### config.mk
export PLATFORM = asap7
export DESIGN_NAME = timer_mc
export DESIGN_NICKNAME = d
export VERILOG_FILES = /design/src/rtl/timer_mc.sv
export SDC_FILE = /design/constraint.sdc
export NUM_CORES = 1
export LEC_CHECK = 0
export BUFFER_PORTS_ARGS = -buffer_cell BUFx2_ASAP7_75t_R
export CORE_MARGIN = 1
export CORE_UTILIZATION = 65
export CORNER = WC
export DETAILED_ROUTE_END_ITERATION = 12
export PLACE_DENSITY = 0.93
export REMOVE_ABC_BUFFERS = 1
export SLEW_MARGIN = 20
export SYNTH_ARGS = -nofsm -noshare
export SYNTH_HDL_FRONTEND = slang
export SYNTH_SLANG_ARGS = --single-unit
### constraint.sdc
# times in ps, capacitances in fF
create_clock -name clk -period 1925 [get_ports clk]
set_clock_uncertainty 10 [all_clocks]
set_input_delay 96.25 -clock clk [delete_from_list [all_inputs] [get_ports clk]]
set_output_delay 96.25 -clock clk [all_outputs]
set_load 3 [all_outputs]
### src/rtl/timer_mc.sv
// Multi-channel bus-attached timer: prescaled counter (up-wrap, up/down, one-shot),
// CHANNELS compare/PWM channels, W1C status flags and a maskable level interrupt.

module timer_mc_chan #(
  parameter int WIDTH = 16
) (
  input  logic             clk,
  input  logic             reset,
  input  logic             tick,
  input  logic [WIDTH-1:0] count,
  input  logic [WIDTH-1:0] count_next,
  input  logic [WIDTH-1:0] cmp,
  output logic             hit,
  output logic             cmp_out
);
  assign hit = tick && (count_next == cmp);

  // PWM output follows the counter state one cycle later.
  always_ff @(posedge clk or posedge reset) begin
    if (reset) cmp_out <= 1'b0;
    else       cmp_out <= (count < cmp);
  end
endmodule

module timer_mc #(
  parameter logic [31:0] BASE_ADDRESS    = 32'h40E0,
  parameter int          WIDTH           = 16,
  parameter int          CHANNELS        = 4,
  parameter int          PRESCALER_WIDTH = 16
) (
  input  logic                clk,
  input  logic                reset,
  input  logic                data_bus_select,
  input  logic [31:0]         data_bus_addr,
  input  logic [1:0]          data_bus_mode,
  input  logic [31:0]         data_bus_write,
  output logic [31:0]         data_bus_read,
  output logic                timer_irq,
  output logic [CHANNELS-1:0] comparator_out
);
  localparam logic [WIDTH-1:0] CNT_MAX = '1;

  logic [29:0] word_off;
  logic [3:0]  word;
  logic        in_block, bus_wr, bus_rd;
  logic        wr_ctrl, wr_presc, wr_top, wr_count, wr_status, wr_irqen, clr;
  logic        unused_bits;

  logic                             en, updown, oneshot, dir;
  logic [PRESCALER_WIDTH-1:0]       presc, pc;
  logic [WIDTH-1:0]                 top, count, count_next;
  logic [CHANNELS:0]                status, irqen, flag_set, flag_clr;
  logic [CHANNELS-1:0][WIDTH-1:0]   cmp;
  logic [CHANNELS-1:0]              hit;
  logic                             tick, tick_eff, ovf_evt, dir_next;

  assign word_off    = data_bus_addr[31:2] - BASE_ADDRESS[31:2];
  assign in_block    = (word_off[29:4] == '0);
  assign word        = word_off[3:0];
  assign bus_wr      = data_bus_select && (data_bus_mode == 2'b10) && in_block;
  assign bus_rd      = data_bus_select && (data_bus_mode == 2'b01) && in_block;
  assign unused_bits = ^{data_bus_addr[1:0], data_bus_write};

  assign wr_ctrl   = bus_wr && (word == 4'h0);
  assign wr_presc  = bus_wr && (word == 4'h1);
  assign wr_top    = bus_wr && (word == 4'h2);
  assign wr_count  = bus_wr && (word == 4'h3);
  assign wr_status = bus_wr && (word == 4'h4);
  assign wr_irqen  = bus_wr && (word == 4'h5);
  assign clr       = wr_ctrl && data_bus_write[3];

  assign tick = en && (pc == presc);
  // A software COUNT write or CLR replaces the tick's counter update entirely.
  assign tick_eff = tick && !wr_count && !clr;

  always_comb begin
    count_next = count;
    dir_next   = dir;
    ovf_evt    = 1'b0;
    if (tick) begin
      if (!updown) begin
        if (count == top || count == CNT_MAX) begin
          count_next = '0;
          ovf_evt    = 1'b1;
        end else begin
          count_next = count + 1'b1;
        end
      end else if (top == '0) begin
        count_next = '0;
        dir_next   = 1'b0;
        ovf_evt    = 1'b1;
      end else if (!dir) begin
        // Above TOP (after a TOP rewrite) the counter runs to all-ones and wraps.
        if (count == top) begin
          count_next = count - 1'b1;
          dir_next   = 1'b1;
        end else if (count == CNT_MAX) begin
          count_next = '0;
          ovf_evt    = 1'b1;
        end else begin
          count_next = count + 1'b1;
        end
      end else begin
        if (count == '0) begin
          count_next = {{(WIDTH-1){1'b0}}, 1'b1};
          dir_next   = 1'b0;
          ovf_evt    = 1'b1;
        end else begin
          count_next = count - 1'b1;
        end
      end
      if (ovf_evt && oneshot) count_next = '0;
    end
  end

  for (genvar i = 0; i < CHANNELS; i++) begin : g_chan
    timer_mc_chan #(.WIDTH(WIDTH)) u_chan (
      .clk        (clk),
      .reset      (reset),
      .tick       (tick_eff),
      .count      (count),
      .count_next (count_next),
      .cmp        (cmp[i]),
      .hit        (hit[i]),
      .cmp_out    (comparator_out[i])
    );
  end

  assign flag_set = {hit, tick_eff && ovf_evt};
  assign flag_clr = wr_status ? data_bus_write[CHANNELS:0] : '0;

  always_ff @(posedge clk or posedge reset) begin
    if (reset) begin
      en      <= 1'b0;
      updown  <= 1'b0;
      oneshot <= 1'b0;
      dir     <= 1'b0;
      presc   <= '0;
      pc      <= '0;
      top     <= '0;
      count   <= '0;
      status  <= '0;
      irqen   <= '0;
      cmp     <= '0;
    end else begin
      if (clr)     pc <= '0;
      else if (en) pc <= tick ? '0 : pc + 1'b1;

      if (wr_count) begin
        count <= data_bus_write[WIDTH-1:0];
      end else if (clr) begin
        count <= '0;
        dir   <= 1'b0;
      end else if (tick) begin
        count <= count_next;
        dir   <= dir_next;
      end

      if (wr_ctrl) begin
        en      <= data_bus_write[0];
        updown  <= data_bus_write[1];
        oneshot <= data_bus_write[2];
      end else if (tick_eff && ovf_evt && oneshot) begin
        en <= 1'b0;
      end

      // Hardware set wins over a same-cycle write-1-to-clear.
      status <= (status & ~flag_clr) | flag_set;

      if (wr_presc) presc <= data_bus_write[PRESCALER_WIDTH-1:0];
      if (wr_top)   top   <= data_bus_write[WIDTH-1:0];
      if (wr_irqen) irqen <= data_bus_write[CHANNELS:0];
      for (int i = 0; i < CHANNELS; i++)
        if (bus_wr && word == 4'(8 + i)) cmp[i] <= data_bus_write[WIDTH-1:0];
    end
  end

  assign timer_irq = |(status & irqen);

  always_comb begin
    data_bus_read = '0;
    if (bus_rd) begin
      case (word)
        4'h0: data_bus_read = {29'd0, oneshot, updown, en};
        4'h1: data_bus_read = 32'(presc);
        4'h2: data_bus_read = 32'(top);
        4'h3: data_bus_read = 32'(count);
        4'h4: data_bus_read = 32'(status);
        4'h5: data_bus_read = 32'(irqen);
        default: begin
          for (int i = 0; i < CHANNELS; i++)
            if (word == 4'(8 + i)) data_bus_read = 32'(cmp[i]);
        end
      endcase
    end
  end
endmodule

==> metrics list, run 1 <==
- ~110 I/O pins were placed.
- The mapped netlist covers approximately 160 µm².
- CP Launch Type: flip-flop
* Drt drc: 0
- Number of H-tree levels: 4
- Final Worst Setup Slack: slightly below 1000 ps
- Post-CTS Setup Inserts: 0
- The number of antenna diodes in the final layout is 0.
* Class of the tightest hold or removal check: primary input to flip-flop
- Peak Freq: approximately 1100 MHz
- Chip width: between 15 and 20 µm
- MaxCap Viol Count: 0
- Number of standard-cell rows in the floorplan: 57
* Pwr/cell area: 764 nW/µm²
- Port buffering added 71 buffers.
* Net count, final: 1407
* Pre-CTS worst setup slack: just over 1000 ps
* Routed length per instance: between 2 and 3 µm
- Summed over all nets, the switching power comes to ~0.00004 W.
- The area growth from synthesis to layout is 10.6%.
- Tightest Pin Transition: between 200 and 300 ps
- The final critical path takes up between 40% and 50% of the cycle.
- Summed over all nets, the half-perimeter wirelength after detailed placement is about 3000 µm.
- Detailed-routed wire length on M3: roughly 2100 µm
- The number of global-route vias before repair was 11.2k.
- Highest ir drop seen on vdd: between 0.0004 and 0.0005 V
- Path type of the worst setup path: flip-flop to flip-flop
* GRT overflow: 0
- Across every metal layer, demand over resource in global routing totals approximately 16%.
* Warnings, synthesis: 1
* Max transition margin: between 20% and 30%
- After detailed routing, the wire length on M2 is about 1200 µm.
- For this run, the detailed router's first-pass iteration total came to 4.
- Sequential fraction of design power: around 42%
- Outcome: completed
- For this block, the initial DRC count from the detailed router was between 400 and 500.
- Routed Wire Length: 4220 µm
- Count of buffer and inverter cells on the critical path: 0
* Core footprint: ~240 µm²
- Largest net degree at the start of global routing: 84
- A synthesized cell averages roughly 0.14 µm².
* Most frequent cells in the layout: 146 x DFFASRHQNx1_ASAP7_75t_R, 146 x TIEHIx1_ASAP7_75t_R, 132 x NAND2x1_ASAP7_75t_R
- Setup violations remaining at the end of the flow were counted as 0.
- Largest cells by area after synthesis: DFFASRHQNx1_ASAP7_75t_R 35%, OA21x2_ASAP7_75t_R 8.0%, NAND2x1_ASAP7_75t_R 7.2%
- STA classifies the critical path endpoint as a flip-flop.
- The congestion estimate from routability-driven global placement came to approximately 0.65.
- Number of buffers created by CTS: 17
- In this design, the stage delay of the slowest critical-path cell is around 180 ps.
- First-pass GRT wire length: 6210 µm
- Synth Register Bits: 146
- RSZ-0062 raised after global routing: false
* Post-synthesis cell type count: 40
* Setup TNS: 0 ps
- Combinational logic is responsible for roughly a tenth of the overall power.
* Vias: about 13k
* Crit-path max FO: 16
- Overall die height: approximately 18 µm
- Net switching is between 20 and 30% of the power.
* Post-synthesis sequential area ratio: 34.6%
* Area fraction of the dominant cell type after synthesis: 34.6%
- Of all cell types, the one taking the most synthesized area is DFFASRHQNx1_ASAP7_75t_R.
- The final count of hold timing violations was 0.
- The slowest stage of the critical path belongs to the cell DFFASRHQNx1_ASAP7_75t_R.
- The count of nets left with antenna violations once routing finished came out at 0.
- For this design the static power due to leakage is 2220 nW.
- Kind of cell with the highest combined delay on the critical path: simple AND/OR/NAND/NOR gates
- The clock network accounts for 48.3% of the total power.
- TritonCTS built the clock tree.
- Slew Viols, Final: 0
- The internal power of the cells totals 0.0000932 W.
- Post-CTS repair changed the size of 0 cells.
* Fraction of final layout cells sized beyond drive strength 1: between 30% and 40%
* Arrival time worst endpoint: between 1000 and 1500 ps
* Clock Sinks: around 150
- Wire segments on M4 add up to ~750 µm in the final route.
* CTS Root Buffer Type: BUFx4_ASAP7_75t_R
- Post-DR vias/cell: between 8 and 9
- Traced cell by cell, the critical path runs through XOR2x2, OR4x1, NOR2x1, AO21x1, AND2x2, AO32x1, AOI221x1, XOR2x2, OR4x1, OR4x1, OAI21x1.
* Starting density of the core: 66.4%
* Fin crit period: about 940 ps
* Count of hold buffers inserted by post-cts repair: 0
* Worst path most repeated cell: OR4x1_ASAP7_75t_R
* Clock latency on the worst-skew pair: 129 ps
- CP Data Required Time: approximately 2000 ps
* Clock edge transition at the registers on the reported setup and hold paths: about 25 ps
- Counting every instance in the synthesized netlist gives approximately 1.2k.
- Area enclosed by the die boundary: ~310 µm²
* Clk buf depth: 2
kinds of logic after synthesis:
family	after synthesis	share of synthesized area, %
fa+ha+maj	25	2.05
simple gates	403	23.0
flops	146	34.6
compound gates	335	25.1
other cells	2	0.0546
buf+inv	170	6.42
xor+xnor	88	8.82
area by class of cell:
type	count	area, µm²
repair buffers	85	7.89
well taps	114	3.32
clock inverters	14	2.33
fillers	1108	63.9
clock buffers	18	3.44
inverters	75	3.32
tie cells	162	7.09
multi-input cells	851	94.4
flip-flops and latches	146	55.3
worst paths after layout:
kind | from | endpoint | slack (ps) | cells past startpoint
setup reg to reg | count[15] | status[2] | 987 | 11
hold reg to reg | pc[14] | pc[14] | 97 | 1
setup / recovery | count[15] | status[2] | 987 | 11
max in group asynchronous | reset | presc[10] | 1692 | 6
hold / removal | data_bus_write[11] | count[11] | 4 | 2
min in group asynchronous | reset | status[0] | 17 | 4
Yosys cell counts:
| cell type | number |
|---|---|
| OA31x2_ASAP7_75t_R | 7 |
| AND3x1_ASAP7_75t_R | 50 |
| AO31x2_ASAP7_75t_R | 1 |
| OA211x2_ASAP7_75t_R | 15 |
| AO21x1_ASAP7_75t_R | 50 |
| OA21x2_ASAP7_75t_R | 126 |
| AND4x1_ASAP7_75t_R | 20 |
| BUFx3_ASAP7_75t_R | 5 |
| AOI21x1_ASAP7_75t_R | 12 |
| AOI221x1_ASAP7_75t_R | 2 |
| AND5x1_ASAP7_75t_R | 9 |
| TIEHIx1_ASAP7_75t_R | 1 |
| INVx1_ASAP7_75t_R | 75 |
| OA33x2_ASAP7_75t_R | 2 |
| AND2x2_ASAP7_75t_R | 35 |
| BUFx2_ASAP7_75t_R | 90 |
| AND2x4_ASAP7_75t_R | 1 |
| AOI211x1_ASAP7_75t_R | 1 |
| AO22x1_ASAP7_75t_R | 9 |
| TIELOx1_ASAP7_75t_R | 1 |
| AO32x1_ASAP7_75t_R | 13 |
| OAI21x1_ASAP7_75t_R | 10 |
| XNOR2x2_ASAP7_75t_R | 43 |
| OR2x2_ASAP7_75t_R | 37 |
| DFFASRHQNx1_ASAP7_75t_R | 146 |
| AO221x1_ASAP7_75t_R | 10 |
| OR4x1_ASAP7_75t_R | 32 |
| OAI22x1_ASAP7_75t_R | 9 |
| XOR2x2_ASAP7_75t_R | 45 |
| MAJx2_ASAP7_75t_R | 25 |
| OR5x1_ASAP7_75t_R | 10 |
| AOI22x1_ASAP7_75t_R | 3 |
| NOR2x1_ASAP7_75t_R | 39 |
| OA22x2_ASAP7_75t_R | 46 |
| NOR3x1_ASAP7_75t_R | 3 |
| AO33x2_ASAP7_75t_R | 1 |
| NAND2x1_ASAP7_75t_R | 132 |
| OA222x2_ASAP7_75t_R | 17 |
| OR3x1_ASAP7_75t_R | 35 |
| OA221x2_ASAP7_75t_R | 1 |
metal layers:
metal	track usage (%)	share of wire [%]	vias up
M5	4.04	3.3	6
M6	0	0.12	0
M1	-	-	4334
M3	32.5	51	1517
M4	5.93	18	168
M2	34.6	28	6777
M7	0	0	-
power by group through the flow:
stage	Sequential [W]	Combinational (W)	Clock, W
after floorplan	0.0000584	0.00000884	0
after global placement	0.0000576	0.0000126	0
after detailed placement	0.0000576	0.0000127	0
after CTS	0.0000563	0.0000127	0.0000652
after global routing	0.0000562	0.0000143	0.0000675
final	0.0000562	0.0000138	0.0000655
per-stage QoR:
stage	cell area (µm²)	hold WS (ps)	cells	power [W]	util [%]
4_1_cts	175	4.03	1453	0.000134	72.5
2_1_floorplan	160	88.5	1234	0.0000672	-
6_report	177	3.87	1465	0.000135	73.5
5_1_grt	177	-0.470	1465	0.000138	73.5
3_3_place_gp	169	93.5	1421	0.0000702	70.1
3_5_place_dp	169	97.6	1421	0.0000703	70.1
flip-flops by register name, summed over array words and instances, names as in the netlist:
register and cells:
cmp 64, count 16, pc 16, presc 16, top 16, irqen 5, status 5, g_chan.u_chan.cmp_out 4
dir 1, en 1, oneshot 1, updown 1
(Power assumes the default switching activity.)
==> inputs of run 2 (changes only) <==
CORE_UTILIZATION = 61   (was 65)
PLACE_DENSITY = 0.89   (was 0.93)
clock period = 950 ps   (was 1925 ps; I/O delays follow)
==> run 2 against run 1 <==
Flip-flop and latch count is the same. Critical path type unchanged. Combinational power grew 100%. Die area grew 5.8%. Highest routed layer unchanged. First-iteration DRC count shrank 10%. Final area grew 2.3%. Core utilization fell by 3.0 points. Fmax up 7.1%. Sequential share of layout area is 0.70 points lower. Non-clock buffer count grew 57. Count of clock-buffer cells in the layout rose by 5.
==> metrics list, run 2 (synthesis results as in run 1) <==
* Outcome: completed
* Clock latency on the worst-skew pair: between 100 and 150 ps
- Clock edge transition at the registers on the reported setup and hold paths: roughly 26 ps
- Count of port buffers added during placement: between 70 and 80
- IO Pins: around 110
- Routed Wire Length: about 4200 µm
* Total setup violations reported at the end of the flow: 0
- Most frequent cells in the layout: 146 x DFFASRHQNx1_ASAP7_75t_R, 146 x TIEHIx1_ASAP7_75t_R, 132 x NAND2x1_ASAP7_75t_R
- The signal on the critical path passes through AND5x1, AND3x1, NAND2x1, AND2x2, AND2x2, AO32x1, AOI221x1, XOR2x2, OR4x1, OR4x1, OAI21x1.
- Kind of cell with the highest combined delay on the critical path: simple AND/OR/NAND/NOR gates
* Area growth from synthesis to layout: 13.2%
- In this run, CTS created clock tree buffers numbering 17.
- Largest register by flop count: cmp
- Post-DR vias/cell: about 8.5
- Arrival time worst endpoint: slightly below 1000 ps
* GRT overflow: 0
- Vias: 13.0k
* Number of filler instances in the final layout: about 1.2k
- Path type of the worst setup path: flip-flop to flip-flop
- Share of the core filled with cells: between 70% and 80%
- The pre-antenna-repair detailed-routing pass consisted of 4 iterations.
- The number of buffers and inverters on the critical path is 0.
- Highest ir drop seen on vdd: ~0.0015 V
- Chip width: ~18 µm
- Fraction of final layout cells sized beyond drive strength 1: about 41%
- At the end of routability-driven placement, the weighted congestion stood at 0.691.
- With fillers left out, the area of the finished cells amounts to approximately 180 µm².
- Area enclosed by the die boundary: roughly 330 µm²
* Post-route clock period utilization: about 90%
- Resize count post-CTS: 0
- Number of standard-cell rows in the floorplan: between 50 and 60
- The H-tree was split into 4 levels.
- CTS Root Buffer Type: BUFx4_ASAP7_75t_R
- Starting density of the core: between 60% and 70%
- Derived from the worst setup path, the maximum achievable clock frequency is roughly 1100 MHz.
- Setup crit end kind: flip-flop
* Number of flip-flops in the largest register: 64
* Post-CTS Setup Inserts: 0
- TritonCTS clock tree: built
- RSZ-0062 raised after global routing: false
- For this run, the slowest stage of the critical path takes 139 ps.
- The worst path in the final design needs a cycle of between 800 and 900 ps, including I/O delays and setup.
- In this run the deepest clock path goes through 2 buffers.
- Global routing consumed, over all layers together, 15.3% of the routing resources.
- In the final timing run, aggregate negative setup slack is 0 ps.
- In this run the power density over the cells is approximately 1500 nW/µm².
- The first global-routing pass estimated roughly 6200 µm of wire.
- Cell Area, Placed: about 170 µm²
- At the end of the flow, the number of nets in the layout was ~1.5k.
* Detailed placer's ending HPWL: between 3000 and 4000 µm
- Class of the tightest hold or removal check: primary input to flip-flop
- The slowest stage of the critical path is the DFFASRHQNx1_ASAP7_75t_R cell.
* Max transition margin: between 20% and 30%
- Along the worst path, the maximum fanout reaches 14.
- Total leakage power: about 2300 nW
* Number of routed nets with antenna violations: 0
* Drt drc: 0
* Core footprint: 257 µm²
- CP Launch Type: flip-flop
* Overall die height: about 18 µm
- Tightest Pin Transition: around 250 ps
* Drt first-iter violations: about 430
- The count of pins over their slew limit came to 0.
- Entering global routing, the biggest net connects 83 pins.
* Number of antenna cells inserted: 0
* Number of global-route vias before repair: 11.3k
* Routed length per instance: about 2.8 µm
- CTS saw 146 sinks.
- MaxCap Viol Count: 0
- The final count of hold timing violations was 0.
- CP Data Required Time: slightly above 1000 ps
run 2: changes by cell type in the layout (fill, tap and decap cells not counted), moves of 2 or more:
cell,before,now
INVx5_ASAP7_75t_R,1,3
BUFx2_ASAP7_75t_R,76,124
BUFx4f_ASAP7_75t_R,0,2
BUFx10_ASAP7_75t_R,20,27
INVx3_ASAP7_75t_R,1,3
CKINVDCx6p67_ASAP7_75t_R,2,0
CKINVDCx5p33_ASAP7_75t_R,2,0
INVx4_ASAP7_75t_R,6,3
BUFx6f_ASAP7_75t_R,2,8
run 2: timing repair:
action	4_1_cts	5_1_grt
hold buffers	37	2
endpoints found under the hold margin	189	10
endpoints found under the setup margin	0	0
run 2: final timing paths:
path / slack (ps) / depth (start not counted) / start / to
worst min register to register: 98 / 1 / pc[14] / pc[14]
min in group asynchronous: 24 / 6 / reset / cmp[21]
worst max register to register: 75 / 11 / count[1] / status[2]
worst min-delay path: 4 / 4 / data_bus_write[5] / count[5]
worst max-delay path: 75 / 11 / count[1] / status[2]
max in group asynchronous: 733 / 7 / reset / pc[0]
run 2: final cells by class:
type | count | area (µm²) | share of cell area (%)
Inverter | 75 | 3.32 | 1.83
Tap cell | 118 | 3.44 | 1.90
Multi-Input combinational cell | 851 | 94.4 | 52.1
Timing Repair Buffer | 142 | 12.4 | 6.83
Sequential cell | 146 | 55.3 | 30.5
Tie cell | 162 | 7.09 | 3.91
Clock inverter | 9 | 0.816 | 0.451
Clock buffer | 23 | 4.43 | 2.45
run 2: metal layers:
| layer | GRT usage [%] | up-vias | wire (µm) |
|---|---|---|---|
| M7 | 0 | - | 0 |
| M6 | 0.267 | 0 | 2 |
| M5 | 3.33 | 4 | 122 |
| M4 | 5.82 | 143 | 773 |
| M3 | 31.5 | 1415 | 2100 |
| M2 | 34.2 | 6978 | 1230 |
| M1 | - | 4448 | - |
run 2: worst reg2reg max path, stage delays in order (launching register included):
cell and delay (ps):
DFFASRHQNx1_ASAP7_75t_R 139, AND5x1_ASAP7_75t_R 92, AND3x1_ASAP7_75t_R 86, NAND2x1_ASAP7_75t_R 37, AND2x2_ASAP7_75t_R 63, AND2x2_ASAP7_75t_R 63, AO32x1_ASAP7_75t_R 59, AOI221x1_ASAP7_75t_R 83
XOR2x2_ASAP7_75t_R 65, OR4x1_ASAP7_75t_R 52, OR4x1_ASAP7_75t_R 72, OAI21x1_ASAP7_75t_R 23
run 2: power by group:
part	switching, W	internal, W
Sequential	0.000000000141	0.000113
Combinational	0.0000155	0.0000102
Clock	0.0000601	0.0000795
Total	0.0000756	0.000203
run 2: stage by stage:
stage	hold slack, ps	power (W)	std cells	worst slack (ps)
final	3.58	0.000281	1526	74.6
after global routing	1.93	0.000286	1526	68.8
after CTS	2.53	0.000278	1506	101
after detailed placement	88.3	0.000140	1437	104
after global placement	88.3	0.000140	1437	114
after floorplan	48.1	0.000134	1234	136
==> inputs of run 3 (changes only) <==
ABC_AREA = 1   (was not set)
CORE_UTILIZATION = 62   (was 61)
TNS_END_PERCENT = 30   (was not set)
==> run 3 against run 2 <==
Sequential share of layout area down 4.8 points. First-iteration DRC count is 16% higher. Critical path depth rose by 4. Clock power about the same. Worst setup slack better by 91 ps. Largest cell class unchanged.
==> metrics list, run 3 <==
- In this run the register-to-register setup slack is between 150 and 200 ps.
- Setup TNS: 0 ps
* Mapped cell area: slightly below 200 µm²
- For this design the static power due to leakage is approximately 2500 nW.
- Entering global routing, the biggest net connects 76 pins.
- Number of filler instances in the final layout: ~1.5k
- Number of buffers created by CTS: 17
- Of all flip-flops after synthesis, the portion carrying an async set or reset was 100%.
* Arrival time worst endpoint: about 890 ps
- After technology mapping, the gate count stands at about 1.6k.
* Post-synthesis cell type count: 45
* TritonCTS clock tree: built
- The tree built by TritonCTS fans out to around 150 sinks.
- The min-delay analysis places its worst path in the category primary input to flip-flop.
* Area growth from synthesis to layout: 8.86%
* Number of global-route vias before repair: around 13k
* Average cell area after synthesis: between 0.1 and 0.15 µm²
- In this run the most critical hold path is launched from data_bus_write[9].
- The later pin in the worst-skew pair is clocked with a latency of 130 ps.
- The pre-antenna-repair detailed-routing pass consisted of 4 iterations.
- Post-route clock period utilization: between 80% and 90%
- For this block, the via count after detailed routing is around 15k.
* Largest cells by area after synthesis: DFFASRHQNx1_ASAP7_75t_R 28%, NOR2x1_ASAP7_75t_R 10%, XOR2x2_ASAP7_75t_R 8.0%
- RSZ-0062 raised after global routing: false
- In this run the standard cell core region covers just over 300 µm².
- Routed length per instance: around 2.5 µm
- Reg2reg start: count[1]
- Final Worst Setup Slack: roughly 170 ps
* First-pass GRT wire length: 7250 µm
* Crit-path max FO: 11
- By instance count, the leading cell after synthesis is NOR2x1_ASAP7_75t_R.
- Routability-driven placement finished with a final weighted congestion of about 0.65.
* Outcome: completed
- MaxCap Viol Count: 0
- In the routed design, unresolved DRC markers number 0.
- Pin placement for this block handled about 110 I/O pins.
* Overall die height: about 20 µm
* Path type of the worst setup path: flip-flop to flip-flop
- The H-tree was split into 4 levels.
- Input and output buffers added on the ports amount to a little over 70.
- Setup violations remaining at the end of the flow were counted as 0.
- Slew Viols, Final: 0
* Most frequent cells in the layout: 232 x NOR2x1_ASAP7_75t_R, 201 x INVx1_ASAP7_75t_R, 160 x NAND2x1_ASAP7_75t_R
* Number of flip-flops in the largest register: 64
- GRT overflow: 0
- Area enclosed by the die boundary: 394 µm²
- Fraction of final layout cells sized beyond drive strength 1: a little over a fifth
- Counting flops and latches in the post-synthesis netlist gives ~150.
* Drt first-iter violations: just under 500
- The worst setup path is captured at a flip-flop.
* Clock edge transition at the registers on the reported setup and hold paths: between 20 and 30 ps
- The count of nets left with antenna violations once routing finished came out at 0.
- Capture endpoint of the worst hold path: cmp[57]
* End of the worst register-to-register path: status[2]
- cmp holds more flip-flops than any other register.
- Register area: about 55 µm²
- CTS Root Buffer Type: BUFx4_ASAP7_75t_R
* Max transition margin: 22.3%
- Row generation in the floorplan step produced 65 rows.
- Tightest Pin Transition: 249 ps
* Resize count post-CTS: 0
- VDD sags by at most 0.000819 V.
* Pwr/cell area: 1320 nW/µm²
* Chip width: approximately 20 µm
* Number of cells on the worst reg-to-reg path: 15
- Hold violation count in the final report: 0
- No sink is reached through more buffers than the 2 on the longest clock path.
* Most frequent cells after synthesis: 232 x NOR2x1_ASAP7_75t_R, 202 x INVx1_ASAP7_75t_R, 160 x NAND2x1_ASAP7_75t_R
- Post-synthesis sequential area ratio: around 28%
* CP Launch Type: flip-flop
- Fin crit period: around 800 ps
- In the final layout, the multi-input gates occupy ~120 µm².
* Number of antenna cells inserted: 0
- Worst Hold Path Cells: 4
* Net count, final: between 1.5k and 2k
- Starting density of the core: a little over three fifths
* Post-DR vias/cell: 7.87
* Warnings, synthesis: 1
- OpenSTA, run right after detailed placement, puts the worst setup slack at 179 ps.
- The library cell used most frequently in the layout, excluding fill and tap cells, is NOR2x1_ASAP7_75t_R.
* CP Data Required Time: between 1000 and 1500 ps
- Area fraction of the dominant cell type after synthesis: between 20 and 30%
* Cell accounting for the most synthesized area: DFFASRHQNx1_ASAP7_75t_R
* Dominant synthesized flop cell: DFFASRHQNx1_ASAP7_75t_R
- Routed Wire Length: around 4800 µm
* Detailed placer's ending HPWL: around 3600 µm
* Global-route total usage across every layer: between 10 and 15%
- Static timing analysis puts the maximum clock frequency at 1270 MHz.
* Origin of the worst setup path: count[1]
run 3: worst max path at each step:
stage / endpoint / slack (ps)
after global routing: status[2] / 149
after detailed placement: data_bus_read[4] / 179
after floorplan: cmp[0] / 195
final: status[2] / 165
after CTS: data_bus_read[4] / 177
after global placement: data_bus_read[4] / 183
run 3: metrics by stage:
stage / total power [W] / std cells / cell area (µm²) / hold slack, ps / utilization, %
2_1_floorplan: 0.000137 / 1632 / 196 / 41.6 / -
3_3_place_gp: 0.000143 / 1846 / 206 / 81.7 / 66.0
3_5_place_dp: 0.000143 / 1846 / 206 / 83.0 / 66.0
4_1_cts: 0.000282 / 1915 / 214 / 0.0430 / 68.7
5_1_grt: 0.000289 / 1918 / 215 / 1.89 / 68.9
6_report: 0.000283 / 1918 / 215 / 3.91 / 68.9
run 3: final cells by class:
cell class / count / share of cell area (%)
multi-input combinational: 1117 / 57.8
sequential: 146 / 25.8
timing repair buffer: 125 / 4.53
inverter: 207 / 4.28
tie: 162 / 3.30
clock buffer: 23 / 2.06
tap: 130 / 1.76
clock inverter: 8 / 0.550
run 3: timing repair:
item / 4_1_cts / 5_1_grt
hold buffers: 38 / 1
setup buffers: 0 / 0
endpoints found under the hold margin: 172 / 1
endpoints found under the setup margin: 0 / 0
run 3: power by group:
group	total [W]	internal [W]	leakage, nW	switching (W)
Sequential	0.000114	0.000113	413	0.00000000239
Combinational	0.0000305	0.0000101	2000	0.0000184
Clock	0.000139	0.0000792	103	0.0000598
Total	0.000283	0.000203	2520	0.0000782
run 3: worst max-delay path, cell delays in order, from the launching register on:
cell	delay, ps
DFFASRHQNx1_ASAP7_75t_R	172
NOR2x2_ASAP7_75t_R	62
NAND2x2_ASAP7_75t_R	52
NOR2x2_ASAP7_75t_R	41
NAND2x2_ASAP7_75t_R	41
NOR2x1_ASAP7_75t_R	37
AOI21x1_ASAP7_75t_R	44
NAND2x1_ASAP7_75t_R	36
INVx1_ASAP7_75t_R	38
AOI21x1_ASAP7_75t_R	45
NAND2x2_ASAP7_75t_R	51
AOI21x1_ASAP7_75t_R	25
OAI21x1_ASAP7_75t_R	34
NOR3x1_ASAP7_75t_R	27
NAND2x1_ASAP7_75t_R	32
OAI21x1_ASAP7_75t_R	17
run 3: logic make-up after synthesis:
family          synth area share, %
xor+xnor                       9.77
buf+inv                        9.04
simple gates                   28.1
compound gates                 24.4
other cells                  0.0443
flops                          28.0
fa+ha+maj                     0.598
run 3: layer usage:
metal  global-route usage [%]  vias up  routed length, µm
M7                     0.0289        -                  0
M6                     0.0808        2                 12
M5                       3.36       18                162
M4                       4.31      193                765
M3                       31.3     1426               2440
M2                       33.1     8049               1410
M1                          -     5403                  -
